==> config.mk <==
export PLATFORM = asap7
export DESIGN_NAME = dram_arbiter
export DESIGN_NICKNAME = d
export VERILOG_FILES = /design/src/rtl/dram_arbiter.sv
export SDC_FILE = /design/constraint.sdc
export NUM_CORES = 1
export LEC_CHECK = 0
export ABC_AREA = 1
export CAP_MARGIN = 20
export CORE_AREA = 1.5 1.5 10.3 10.5
export CORNER = BC
export CTS_CLUSTER_DIAMETER = 15
export CTS_CLUSTER_SIZE = 25
export DETAILED_ROUTE_END_ITERATION = 12
export DIE_AREA = 0 0 11.8 12
export DONT_BUFFER_PORTS = 1
export PLACE_DENSITY = 0.79
export SLEW_MARGIN = 20
export SYNTH_ARGS = -nofsm -noshare
export SYNTH_HDL_FRONTEND = slang
export SYNTH_SLANG_ARGS = --single-unit
export TNS_END_PERCENT = 100
==> constraint.sdc <==
# times in ps, capacitances in fF
create_clock -name clk -period 600 [get_ports clk]
set_clock_uncertainty 15 [all_clocks]
set_input_delay 180 -clock clk [delete_from_list [all_inputs] [get_ports clk]]
set_output_delay 180 -clock clk [all_outputs]
set_load 1 [all_outputs]
==> src/rtl/dram_arbiter.sv <==
// Four-requester arbiter onto a dual-port RAM, two winners per cycle.
// Build with ARB_STATS_EN defined to get the write-conflict defer counter.
module dram_arbiter #(
  parameter int AW = 3,
  parameter int DW = 3
) (
  input  logic            clk,
  input  logic            rst_n,
  input  logic [3:0]      req,
  input  logic [3:0]      req_wr,
  input  logic [4*AW-1:0] req_addr,
  input  logic [4*DW-1:0] req_wdata,
  output logic [3:0]      gnt,
  output logic [3:0]      rvalid,
  output logic [4*DW-1:0] rdata,
  output logic            en_a,
  output logic            wr_a,
  output logic [AW-1:0]   addr_a,
  output logic [DW-1:0]   wdata_a,
  output logic            en_b,
  output logic            wr_b,
  output logic [AW-1:0]   addr_b,
  output logic [DW-1:0]   wdata_b,
  input  logic [DW-1:0]   rdata_a,
  input  logic [DW-1:0]   rdata_b,
  output logic [7:0]      defer_cnt
);

  typedef enum logic {IDLE, ISSUE} port_st_t;

  port_st_t  st_a, st_b;
  logic [1:0] rr_ptr;
  logic [1:0] tag_a, tag_b;
  logic       rd_a_vld;
  logic [1:0] rd_a_tag;

  logic [3:0] elig;
  logic [1:0] idx;
  logic       first_vld, second_vld;
  logic [1:0] first, second;
  logic [AW-1:0] addr_f, addr_s;
  logic       conflict;
  logic       a_vld, b_vld;
  logic [3:0] gnt_nxt;
  logic [3:0] rv_nxt;
  logic [1:0] ptr_nxt;

  assign elig = req & ~gnt;

  // Rotating search: first winner from rr_ptr, second after it
  always_comb begin
    idx        = '0;
    first_vld  = 1'b0;
    first      = '0;
    second_vld = 1'b0;
    second     = '0;
    for (int k = 0; k < 4; k++) begin
      idx = rr_ptr + 2'(k);
      if (!first_vld && elig[idx]) begin
        first_vld = 1'b1;
        first     = idx;
      end
    end
    for (int k = 1; k < 4; k++) begin
      idx = first + 2'(k);
      if (first_vld && !second_vld && elig[idx]) begin
        second_vld = 1'b1;
        second     = idx;
      end
    end
  end

  assign addr_f = req_addr[first*AW +: AW];
  assign addr_s = req_addr[second*AW +: AW];

  // Two writes to one address cannot share a cycle; B waits
  assign conflict = second_vld && req_wr[first]
                 && req_wr[second] && (addr_f == addr_s);

  assign a_vld = first_vld;
  assign b_vld = second_vld && !conflict;

  // Next grant vector, read-return vector and pointer
  always_comb begin
    gnt_nxt = '0;
    rv_nxt  = '0;
    ptr_nxt = rr_ptr;
    if (a_vld) begin
      gnt_nxt[first] = 1'b1;
      ptr_nxt        = first + 2'd1;
    end
    if (b_vld) begin
      gnt_nxt[second] = 1'b1;
      ptr_nxt         = second + 2'd1;
    end
    if (en_a && !wr_a) rv_nxt[tag_a] = 1'b1;
    if (en_b && !wr_b) rv_nxt[tag_b] = 1'b1;
  end

  assign en_a = (st_a == ISSUE);
  assign en_b = (st_b == ISSUE);

  // Port FSMs, command registers, grants and read-return tracking
  always_ff @(posedge clk or negedge rst_n) begin
    if (!rst_n) begin
      st_a     <= IDLE;
      st_b     <= IDLE;
      wr_a     <= 1'b0;
      wr_b     <= 1'b0;
      addr_a   <= '0;
      addr_b   <= '0;
      wdata_a  <= '0;
      wdata_b  <= '0;
      tag_a    <= '0;
      tag_b    <= '0;
      gnt      <= '0;
      rvalid   <= '0;
      rr_ptr   <= '0;
      rd_a_vld <= 1'b0;
      rd_a_tag <= '0;
    end else begin
      gnt      <= gnt_nxt;
      rvalid   <= rv_nxt;
      rr_ptr   <= ptr_nxt;
      rd_a_vld <= en_a && !wr_a;
      rd_a_tag <= tag_a;
      if (a_vld) begin
        st_a    <= ISSUE;
        wr_a    <= req_wr[first];
        addr_a  <= addr_f;
        wdata_a <= req_wdata[first*DW +: DW];
        tag_a   <= first;
      end else begin
        st_a    <= IDLE;
      end
      if (b_vld) begin
        st_b    <= ISSUE;
        wr_b    <= req_wr[second];
        addr_b  <= addr_s;
        wdata_b <= req_wdata[second*DW +: DW];
        tag_b   <= second;
      end else begin
        st_b    <= IDLE;
      end
    end
  end

  // Steer RAM read data to the requester slice, zero otherwise
  always_comb begin
    rdata = '0;
    for (int i = 0; i < 4; i++) begin
      if (rvalid[i]) begin
        if (rd_a_vld && rd_a_tag == 2'(i))
          rdata[i*DW +: DW] = rdata_a;
        else
          rdata[i*DW +: DW] = rdata_b;
      end
    end
  end

`ifdef ARB_STATS_EN
  logic [7:0] defer_q;

  // Saturating count of port-B deferrals
  always_ff @(posedge clk or negedge rst_n) begin
    if (!rst_n)
      defer_q <= '0;
    else if (conflict && defer_q != 8'hff)
      defer_q <= defer_q + 8'd1;
  end

  assign defer_cnt = defer_q;
`else
  assign defer_cnt = '0;
`endif

endmodule

==> results.txt, run 1 <==
post-CTS setup buffers -> 0
area grow syn2layout -> 7.73%
Buffers on Ports -> 0
crit-path max FO -> 20
Worst R2R End -> wdata_b[2]
Final setup viols -> 0
status -> finished, final reports clean
worst r2r src -> rr_ptr[0]
Layout Nets -> 480
measured slew at the worst slew-check pin -> 66.9 ps
HP Class -> flop to flop
total clock sinks -> 33
Critical Path RT -> 610 ps
maximum level of the CTS H-tree -> 2
max_slew headroom -> 0.791
layout cell share with drive strength beyond 1 -> 0.172
pin count of the biggest net entering global routing -> 34
Seq. cell area -> 12.5 sq um
CTS tree -> done
row count -> 32
max-cap viol count -> 0
# DRC -> 0
sequential-to-total area share from yosys stat -> 0.262
CTS root buffer -> BUFx2
clock buffer depth -> 2
number of detailed-route iterations in the first pass -> 3
via count -> 3,493
min-delay src -> tag_a[0]
number of CTS-inserted buffers -> 5
Avg Inst Size Synth -> 0.119 sq um
Hold Crit Depth -> 1
die area -> 142 sq um
Syn Inst Count -> 400
Worst Path Arrival -> 567 ps
Placer Congestion -> 0.555
critical-path cell list -> NAND2x1 > NAND2x1 > AOI21x1 > INVx1 > NAND2x1 > NAND3x1 > NAND2x2 > XNOR2x2 > NAND2x1 > NAND2x2 > NAND2x1 > OA21x2 > NAND2x2 > INVx2 > OAI21x1 > AOI21x1 > NOR2x1 > NAND2x1 > OAI21x1 > BUFx6f > NAND2x1 > OA21x2
predominant post-synthesis flop cell -> DFFASRHQNx1
first-pass GRT wire length -> 1610 um
Overall Global Routing Usage -> 0.0864
routed wl M3 -> 467 um
area of the multi-input gates -> 30.2 sq um
Fill cells -> 436
WL M4 -> 144 um
antenna cells -> 0
vias per inst -> 6.92
synthesis-stage register bit count -> 33
ys async rst share -> 1.00
Initial Util -> 0.632
fin crit period -> 557 ps
initial DRC count -> 96
routed wire length -> 1000 um
Synth Warn # -> 1
Pins Over Slew Limit -> 0
Peak Freq -> 1800 MHz
CORE AREA -> 75.6 sq um
CTS clk-pin slew, worst paths -> 23 ps
post-synth cell types -> 35
CTS Hold Bufs -> 0
Die H -> 12 um
hold path endpoint -> rd_a_tag[0]
Critical Path Start Type -> input pin
RSZ-0062 raised after global routing -> false
Antenna Nets Post-Route -> 0
Crit path largest cell delay -> 38 ps
die width -> 11.8 um
R2R depth -> 24
reg2reg setup slack -> 91 ps
M2 Routed Length -> 323 um
Worst-Skew Late Latency -> 38 ps
wire per inst -> 1.98 um
Critical Path Most Common Cell -> NAND2x1
number of global-route vias before repair -> 3,328
hpwl dp -> 847 um
Crit. End Element -> flop
critical path type -> input pin to flop
fin crit share -> 0.928
CP max-delay cell -> XNOR2x2
Ports -> 84
Syn Std Cell Area -> 47.7 sq um
final hold violations -> 0
Setup TNS -> 0 ps
post_cts resized -> 0
Remaining Overflow, GRT -> 0
==> stage by stage <==
stage / worst slack, ps / std cells / cell area [sq um] / hold slack, ps / utilization
6_report: 43.5 / 505 / 51.4 / 29.4 / 0.681
5_1_grt: 31.1 / 505 / 51.4 / 29.7 / 0.681
4_1_cts: 48.3 / 505 / 51.4 / 27.7 / 0.681
3_5_place_dp: 9.83 / 497 / 50.5 / 28.9 / 0.668
3_3_place_gp: 14.6 / 497 / 50.5 / 28.6 / 0.668
2_1_floorplan: 26.5 / 439 / 49.5 / 25.4 / -
==> worst max-delay path: cells and delay by family <==
family	cells	cell delay, ps
simple gates	12	173
compound gates	6	102
buf+inv	3	61
xor+xnor	1	38
==> cell families (layout without fill, tap and decap cells) <==
kind of cell	count (synthesis)	count (layout)	share of synthesized area
and+or+nand+nor	149	149	0.317
xor gates and xnor gates	4	4	0.0137
AOI/OAI and AO/OA	125	125	0.303
DFF	33	33	0.262
buffers and inverters	87	89	0.103
other	2	41	0.00183
==> cell usage after synthesis (5+ instances only) <==
cell / count / area, sq um
AND2x2: 5 / 0.437
AND3x1: 11 / 0.962
AO21x1: 13 / 1.14
AO22x1: 12 / 1.57
AOI21x1: 33 / 3.85
BUFx2: 9 / 0.656
BUFx6f: 5 / 0.729
DFFASRHQNx1: 33 / 12.5
INVx1: 67 / 2.93
NAND2x1: 70 / 6.12
NAND2x2: 9 / 1.31
NAND3x1: 8 / 1.28
NOR2x1: 32 / 2.80
NOR2x2: 8 / 1.17
OA211x2: 12 / 1.40
OA21x2: 9 / 0.919
OAI21x1: 30 / 3.50
==> cell type report <==
class	count	area share
clock inverters	1	0.00170
well taps	64	0.0363
multi-input cells	278	0.588
tie cells	41	0.0349
flip-flops and latches	33	0.243
inverters	71	0.0621
clock buffers	7	0.0162
repair buffers	10	0.0181
==> worst max-delay path by stage <==
stage	start	to	slack, ps	cells after the start
2_1_floorplan	req[1]	wdata_b[2]	26	21
3_3_place_gp	req[1]	rr_ptr[0]	15	24
3_5_place_dp	req[1]	wdata_b[2]	10	22
5_1_grt	req[1]	rr_ptr[1]	31	24
6_report	req[1]	wdata_b[2]	43	22
4_1_cts	req[1]	addr_b[2]	48	22
==> sequential cells by signal, indices dropped and copies added (netlist names) <==
name      count
rvalid        4
gnt           4
en_a          1
wr_a          1
rd_a_tag      2
rr_ptr        2
wr_b          1
wdata_a       3
rd_a_vld      1
en_b          1
wdata_b       3
addr_a        3
tag_b         2
tag_a         2
addr_b        3
==> layout by cell type (no fill, tap or decap), types with 8 or more instances in the layout <==
cell type / Yosys / layout
AND3x1: 11 / 11
AO21x1: 13 / 13
AO22x1: 12 / 12
AOI21x1: 33 / 33
BUFx3: 1 / 9
DFFASRHQNx1: 33 / 33
INVx1: 67 / 67
NAND2x1: 70 / 70
NAND2x2: 9 / 9
NAND3x1: 8 / 8
NOR2x1: 32 / 32
NOR2x2: 8 / 8
OA211x2: 12 / 12
OA21x2: 9 / 9
OAI21x1: 30 / 30
TIEHIx1: 1 / 33
TIELOx1: 1 / 8
==> per-layer routing <==
metal / vias up / track usage / part of all wire
M1: 1343 / - / -
M2: 1831 / 0.183 / 0.32
M3: 273 / 0.166 / 0.47
M4: 46 / 0.0373 / 0.14
M5: 0 / 0.0379 / 0.066
M6: 0 / 0 / 0
M7: - / 0 / 0
Power of run 1 is not shown: default switching activity piles up to over one toggle a cycle in this logic, so the estimate is an artifact.
==> run 2: changes to the inputs <==
--- a/config.mk
+++ b/config.mk
@@ -14,7 +14,7 @@
 export DETAILED_ROUTE_END_ITERATION = 12
 export DIE_AREA = 0 0 11.8 12
 export DONT_BUFFER_PORTS = 1
-export PLACE_DENSITY = 0.79
+export PLACE_DENSITY = 0.88
 export SLEW_MARGIN = 20
 export SYNTH_ARGS = -nofsm -noshare
 export SYNTH_HDL_FRONTEND = slang
==> run 2 against run 1 <==
  * Die area stayed put
  * Global-route usage decreased by 0.23 points
  * Highest routed layer unchanged
  * Via count down 1.1%
  * Maximum frequency is 1.1% lower
  * Cell count is the same
  * Critical path depth down 1
==> results.txt, run 2 (synthesis results as in run 1) <==
CP startpoint -> req[0]
layout cell share with drive strength beyond 1 -> 0.172 (unchanged)
fin crit share -> 0.938 (+0.0106)
Ports -> 84 (unchanged)
max-cap viol count -> 0 (unchanged)
number of CTS-inserted buffers -> 5 (unchanged)
CP max-delay cell -> OAI21x1
Setup TNS -> 0 ps (unchanged)
post-CTS setup buffers -> 0 (unchanged)
Worst R2R End -> wdata_b[1]
reg2reg setup slack -> 85 ps (-5 ps)
Critical Path RT -> 609 ps (-2 ps)
CTS clk-pin slew, worst paths -> 23 ps (about the same)
fin crit period -> 563 ps (+6.38 ps)
maximum level of the CTS H-tree -> 2 (unchanged)
Crit. End Element -> flop
measured slew at the worst slew-check pin -> 82.7 ps (+15.8 ps)
wire per inst -> 1.95 um (-1.6%)
Remaining Overflow, GRT -> 0 (unchanged)
Worst Path Arrival -> 572 ps (+5 ps)
Final Cell Area -> 51.4 sq um (about the same)
pin count of the biggest net entering global routing -> 34 (unchanged)
most common cell after layout, fill and taps aside -> NAND2x1
number of detailed-route iterations in the first pass -> 4 (+1)
Peak Freq -> 1780 MHz (-1.1%)
Critical Path Most Common Cell -> OAI21x1
post-layout util -> 0.680 (about the same)
R2R depth -> 23 (-4.2%)
CTS root buffer -> BUFx2
most frequent cells in the layout -> 70 x NAND2x1, 67 x INVx1, 33 x AOI21x1, 33 x DFFASRHQNx1, 33 x TIEHIx1
Crit path largest cell delay -> 41 ps (+3 ps)
Seq. cell area -> 12.5 sq um (unchanged)
Critical Path Start Type -> input pin
via count -> 3,453 (-1.1%)
vias per inst -> 6.84 (-1.1%)
area of the multi-input gates -> 30.2 sq um (unchanged)
total clock sinks -> 33 (unchanged)
CTS Hold Bufs -> 0 (unchanged)
WL M4 -> 168 um (+17%)
row count -> 32 (unchanged)
hpwl dp -> 850 um (+0.39%)
Overall Global Routing Usage -> 0.0842 (-0.00227)
registers with the most flip-flops -> gnt x4, rvalid x4
Worst-Skew Late Latency -> 37 ps (about the same)
Pins Over Slew Limit -> 0 (unchanged)
Die H -> 12 um (unchanged)
min-delay src -> tag_a[1]
# DRC -> 0 (unchanged)
Fill cells -> 395 (-9.4%)
post_cts resized -> 0 (unchanged)
HP Class -> flop to flop
CTS tree -> done
RSZ-0062 raised after global routing -> false
Critical path destination -> wdata_b[1]
routed wl M3 -> 481 um (+3.0%)
die width -> 11.8 um (unchanged)
clock buffer depth -> 2 (unchanged)
M2 Routed Length -> 300 um (-7.1%)
Antenna Nets Post-Route -> 0 (unchanged)
critical-path cell list -> AOI21x1 > NOR2x2 > NOR2x2 > NAND2x1 > OAI21x1 > OAI21x1 > BUFx3 > NAND2x1 > INVx1 > AOI21x1 > NAND2x1 > NOR3x1 > OAI21x1 > NOR2x1 > OAI21x1 > NAND3x1 > NAND3x1 > OAI21x1 > BUFx3 > NAND2x1 > OA21x2
crit-path max FO -> 20 (unchanged)
die area -> 142 sq um (unchanged)
Buffers on Ports -> 0 (unchanged)
initial DRC count -> 75 (-22%)
CORE AREA -> 75.6 sq um (unchanged)
max_slew headroom -> 0.742 (-0.0493)
Initial Util -> 0.632 (unchanged)
worst r2r src -> rr_ptr[0]
routed wire length -> 986 um (-1.6%)
hold_ws -> 27.2 ps (-2.14 ps)
antenna cells -> 0 (unchanged)
Layout Nets -> 480 (unchanged)
status -> finished, final reports clean
placed cell area -> 50.5 sq um (-0.12%)
critical path type -> input pin to flop
Final setup viols -> 0 (unchanged)
first-pass GRT wire length -> 1570 um (-2.8%)
final hold violations -> 0 (unchanged)
Placer Congestion -> 0.596 (+7.4%)
area grow syn2layout -> 7.67% (about the same)
number of global-route vias before repair -> 3,341 (+0.39%)
## run 2: cell types whose count changed in the layout (fill, tap and decap cells not counted)
| cell | delta |
|---|---|
| BUFx12 | -1 |
| BUFx3 | +1 |
| BUFx6f | -1 |
| BUFx8 | +2 |
| INVx4 | -1 |
## run 2: worst min-delay path by stage
stage,slack (ps),endpoint,cells after the start
detailed placement,30,rd_a_tag[1],1
finish,27,rd_a_tag[1],1
global route,29,rd_a_tag[0],1
CTS,27,rd_a_tag[1],1
floorplan,25,rd_a_tag[0],1
global placement,28,rd_a_tag[0],1
## run 2: stage by stage
stage / cells / worst slack, ps
after floorplan: 439 / 26.5
after global placement: 497 / 12.6
after detailed placement: 497 / 3.68
after CTS: 505 / 41.2
after global routing: 505 / 20.8
final: 505 / 37.1
## run 2: final cells by class
cell class | instances | area share
multi-input combinational | 278 | 0.588
clock buffer | 8 | 0.0184
tie | 41 | 0.0349
timing repair buffer | 10 | 0.0170
tap | 64 | 0.0363
inverter | 71 | 0.0621
sequential | 33 | 0.243
## run 2: worst max-delay path: cells and delay by family
| kind | cells | cell delay (ps) |
|---|---|---|
| AND/OR/NAND/NOR | 10 | 158 |
| buffers and inverters | 3 | 66 |
| AO/OA/AOI/OAI | 8 | 157 |
## run 2: routing by layer
layer  track usage  part of all wire
M2           0.175              0.30
M3           0.167              0.49
M4          0.0478              0.17
M5          0.0223             0.037
M6               0                 0
M7               0                 0
Power of run 2 is left out for the same reason.
==> run 3: changes to the inputs <==
--- a/config.mk
+++ b/config.mk
@@ -7,12 +7,12 @@
 export LEC_CHECK = 0
 export ABC_AREA = 1
 export CAP_MARGIN = 20
-export CORE_AREA = 1.5 1.5 10.3 10.5
+export CORE_AREA = 1.5 1.5 10.8 10
 export CORNER = BC
 export CTS_CLUSTER_DIAMETER = 15
-export CTS_CLUSTER_SIZE = 25
+export CTS_CLUSTER_SIZE = 40
 export DETAILED_ROUTE_END_ITERATION = 12
-export DIE_AREA = 0 0 11.8 12
+export DIE_AREA = 0 0 12.3 11.5
 export DONT_BUFFER_PORTS = 1
 export PLACE_DENSITY = 0.88
 export SLEW_MARGIN = 20
==> run 3 against run 2 <==
  * Via count up 3.4%
  * Sequential cell count unchanged
  * Cell count fell by 0.20%
  * Global-route usage increased by 0.25 points
  * Register-to-register slack lost 12 ps
  * Critical path depth grew 1
  * Core utilization decreased by 1.9 points
  * Count of clock-buffer cells in the layout is 1 lower
  * Critical path type unchanged
  * Largest cell class unchanged
==> results.txt, run 3 (synthesis results as in run 1) <==
status -> finished, final reports clean
Critical Path Most Common Cell -> NAND2x1
vias per inst -> 7.09 (+3.6%)
Crit path largest cell delay -> 39 ps (-2 ps)
Fill cells -> 404 (+2.3%)
final hold violations -> 0 (unchanged)
critical-path cell list -> NAND2x1 > NAND2x1 > NAND2x1 > NAND2x1 > NAND2x1 > OAI21x1 > OAI21x1 > XNOR2x2 > NAND2x2 > NAND2x2 > NOR2x2 > NAND2x2 > OAI21x1 > NAND2x1 > AOI21x1 > OAI21x1 > NOR2x1 > NAND2x1 > OAI21x1 > BUFx3 > NAND2x1 > OA21x2
post-CTS setup buffers -> 0 (unchanged)
die width -> 12.3 um (+4.2%)
via count -> 3,571 (+3.4%)
most frequent cells in the layout -> 70 x NAND2x1, 67 x INVx1, 33 x AOI21x1, 33 x DFFASRHQNx1, 33 x TIEHIx1
most common cell after layout, fill and taps aside -> NAND2x1
total clock sinks -> 33 (unchanged)
CTS clk-pin slew, worst paths -> 23 ps (about the same)
routed wire length -> 1020 um (+3.3%)
number of CTS-inserted buffers -> 5 (unchanged)
clock buffer depth -> 2 (unchanged)
Placed Instances -> 496 (-0.20%)
Layout Nets -> 481 (+0.21%)
crit-path max FO -> 14 (-30%)
Final setup viols -> 0 (unchanged)
critical path type -> input pin to flop
fin crit period -> 560 ps (-3.06 ps)
# DRC -> 0 (unchanged)
fin crit share -> 0.933 (-0.00511)
Final Cell Area -> 51.4 sq um (unchanged)
pin count of the biggest net entering global routing -> 34 (unchanged)
area grow syn2layout -> 7.67% (unchanged)
Peak Freq -> 1790 MHz (+0.55%)
CTS root buffer -> BUFx2
initial DRC count -> 80 (+6.7%)
Setup TNS -> 0 ps (unchanged)
number of detailed-route iterations in the first pass -> 4 (unchanged)
Pins Over Slew Limit -> 0 (unchanged)
post_cts resized -> 0 (unchanged)
CORE AREA -> 77.7 sq um (+2.9%)
hpwl dp -> 865 um (+1.8%)
antenna cells -> 0 (unchanged)
CTS Hold Bufs -> 0 (unchanged)
wire per inst -> 2.02 um (+3.6%)
Die H -> 11.5 um (-4.2%)
layout cell share with drive strength beyond 1 -> 0.174 (+0.00187)
registers with the most flip-flops -> gnt x4, rvalid x4
Placer Congestion -> 0.576 (-3.2%)
measured slew at the worst slew-check pin -> 90.7 ps (+8.04 ps)
Ports -> 84 (unchanged)
die area -> 141 sq um (-0.11%)
Overall Global Routing Usage -> 0.0866 (+0.00245)
Seq. cell area -> 12.5 sq um (unchanged)
Initial Util -> 0.614 (-0.0175)
first-pass GRT wire length -> 1590 um (+1.5%)
number of global-route vias before repair -> 3,266 (-2.2%)
Remaining Overflow, GRT -> 0 (unchanged)
Worst-Skew Late Latency -> 39 ps (about the same)
Antenna Nets Post-Route -> 0 (unchanged)
max-cap viol count -> 0 (unchanged)
Worst Path Arrival -> 570 ps (-2 ps)
Finished Layout Cells -> 504 (-0.20%)
Buffers on Ports -> 0 (unchanged)
RSZ-0062 raised after global routing -> false
maximum level of the CTS H-tree -> 2 (unchanged)
CTS tree -> done
Critical Path RT -> 610 ps (about the same)
area of the multi-input gates -> 30.2 sq um (unchanged)
Critical Path Start Type -> input pin
HP Class -> flop to flop
max_slew headroom -> 0.716 (-0.0251)
Crit. End Element -> flop
CP max-delay cell -> XNOR2x2
row count -> 31 (-3.1%)
placed cell area -> 50.5 sq um (about the same)
run 3: cell types whose count changed in the layout (fill, tap and decap cells not counted), sizes merged:
cell,before,now
INV,71,72
run 3: final cells by class:
type	instances	share of cell area
Clock buffer	7	0.0162
Clock inverter	1	0.00170
Inverter	71	0.0621
Multi-Input combinational cell	278	0.588
Sequential cell	33	0.243
Tap cell	62	0.0352
Tie cell	41	0.0349
Timing Repair Buffer	11	0.0187
run 3: path summary, 6_finish.rpt:
kind	startpoint	endpoint	depth (start not counted)	slack [ps]
setup / recovery	req[3]	wdata_b[1]	22	40
hold / removal	tag_b[1]	rvalid[1]	1	29
setup reg to reg	rr_ptr[0]	wdata_b[1]	23	74
min in group asynchronous	rst_n	addr_b[2]	0	106
max in group asynchronous	rst_n	tag_b[1]	0	449
hold reg to reg	tag_b[1]	rvalid[1]	1	29
run 3: critical path: cells and delay by family:
| kind | cells | cell delay, ps |
|---|---|---|
| and+or+nand+nor | 13 | 178 |
| AOI/OAI and AO/OA | 7 | 133 |
| xor gates and xnor gates | 1 | 39 |
| buffers and inverters | 1 | 25 |
run 3: stage by stage:
stage               setup slack [ps]  utilization  hold WS (ps)
floorplan                       26.5            -          25.4
global placement                16.3        0.649          29.0
detailed placement              6.51        0.649          29.5
CTS                             44.7        0.661          29.0
global route                    26.1        0.661          30.4
finish                          40.2        0.661          29.2
run 3: per-layer routing:
layer,up-vias,track usage,routed length [um]
M6,0,0,0
M2,1890,0.172,322
M5,0,0.0321,53
M1,1345,-,-
M3,288,0.171,488
M4,48,0.0491,155
M7,-,0,0
Power of run 3 is left out for the same reason.
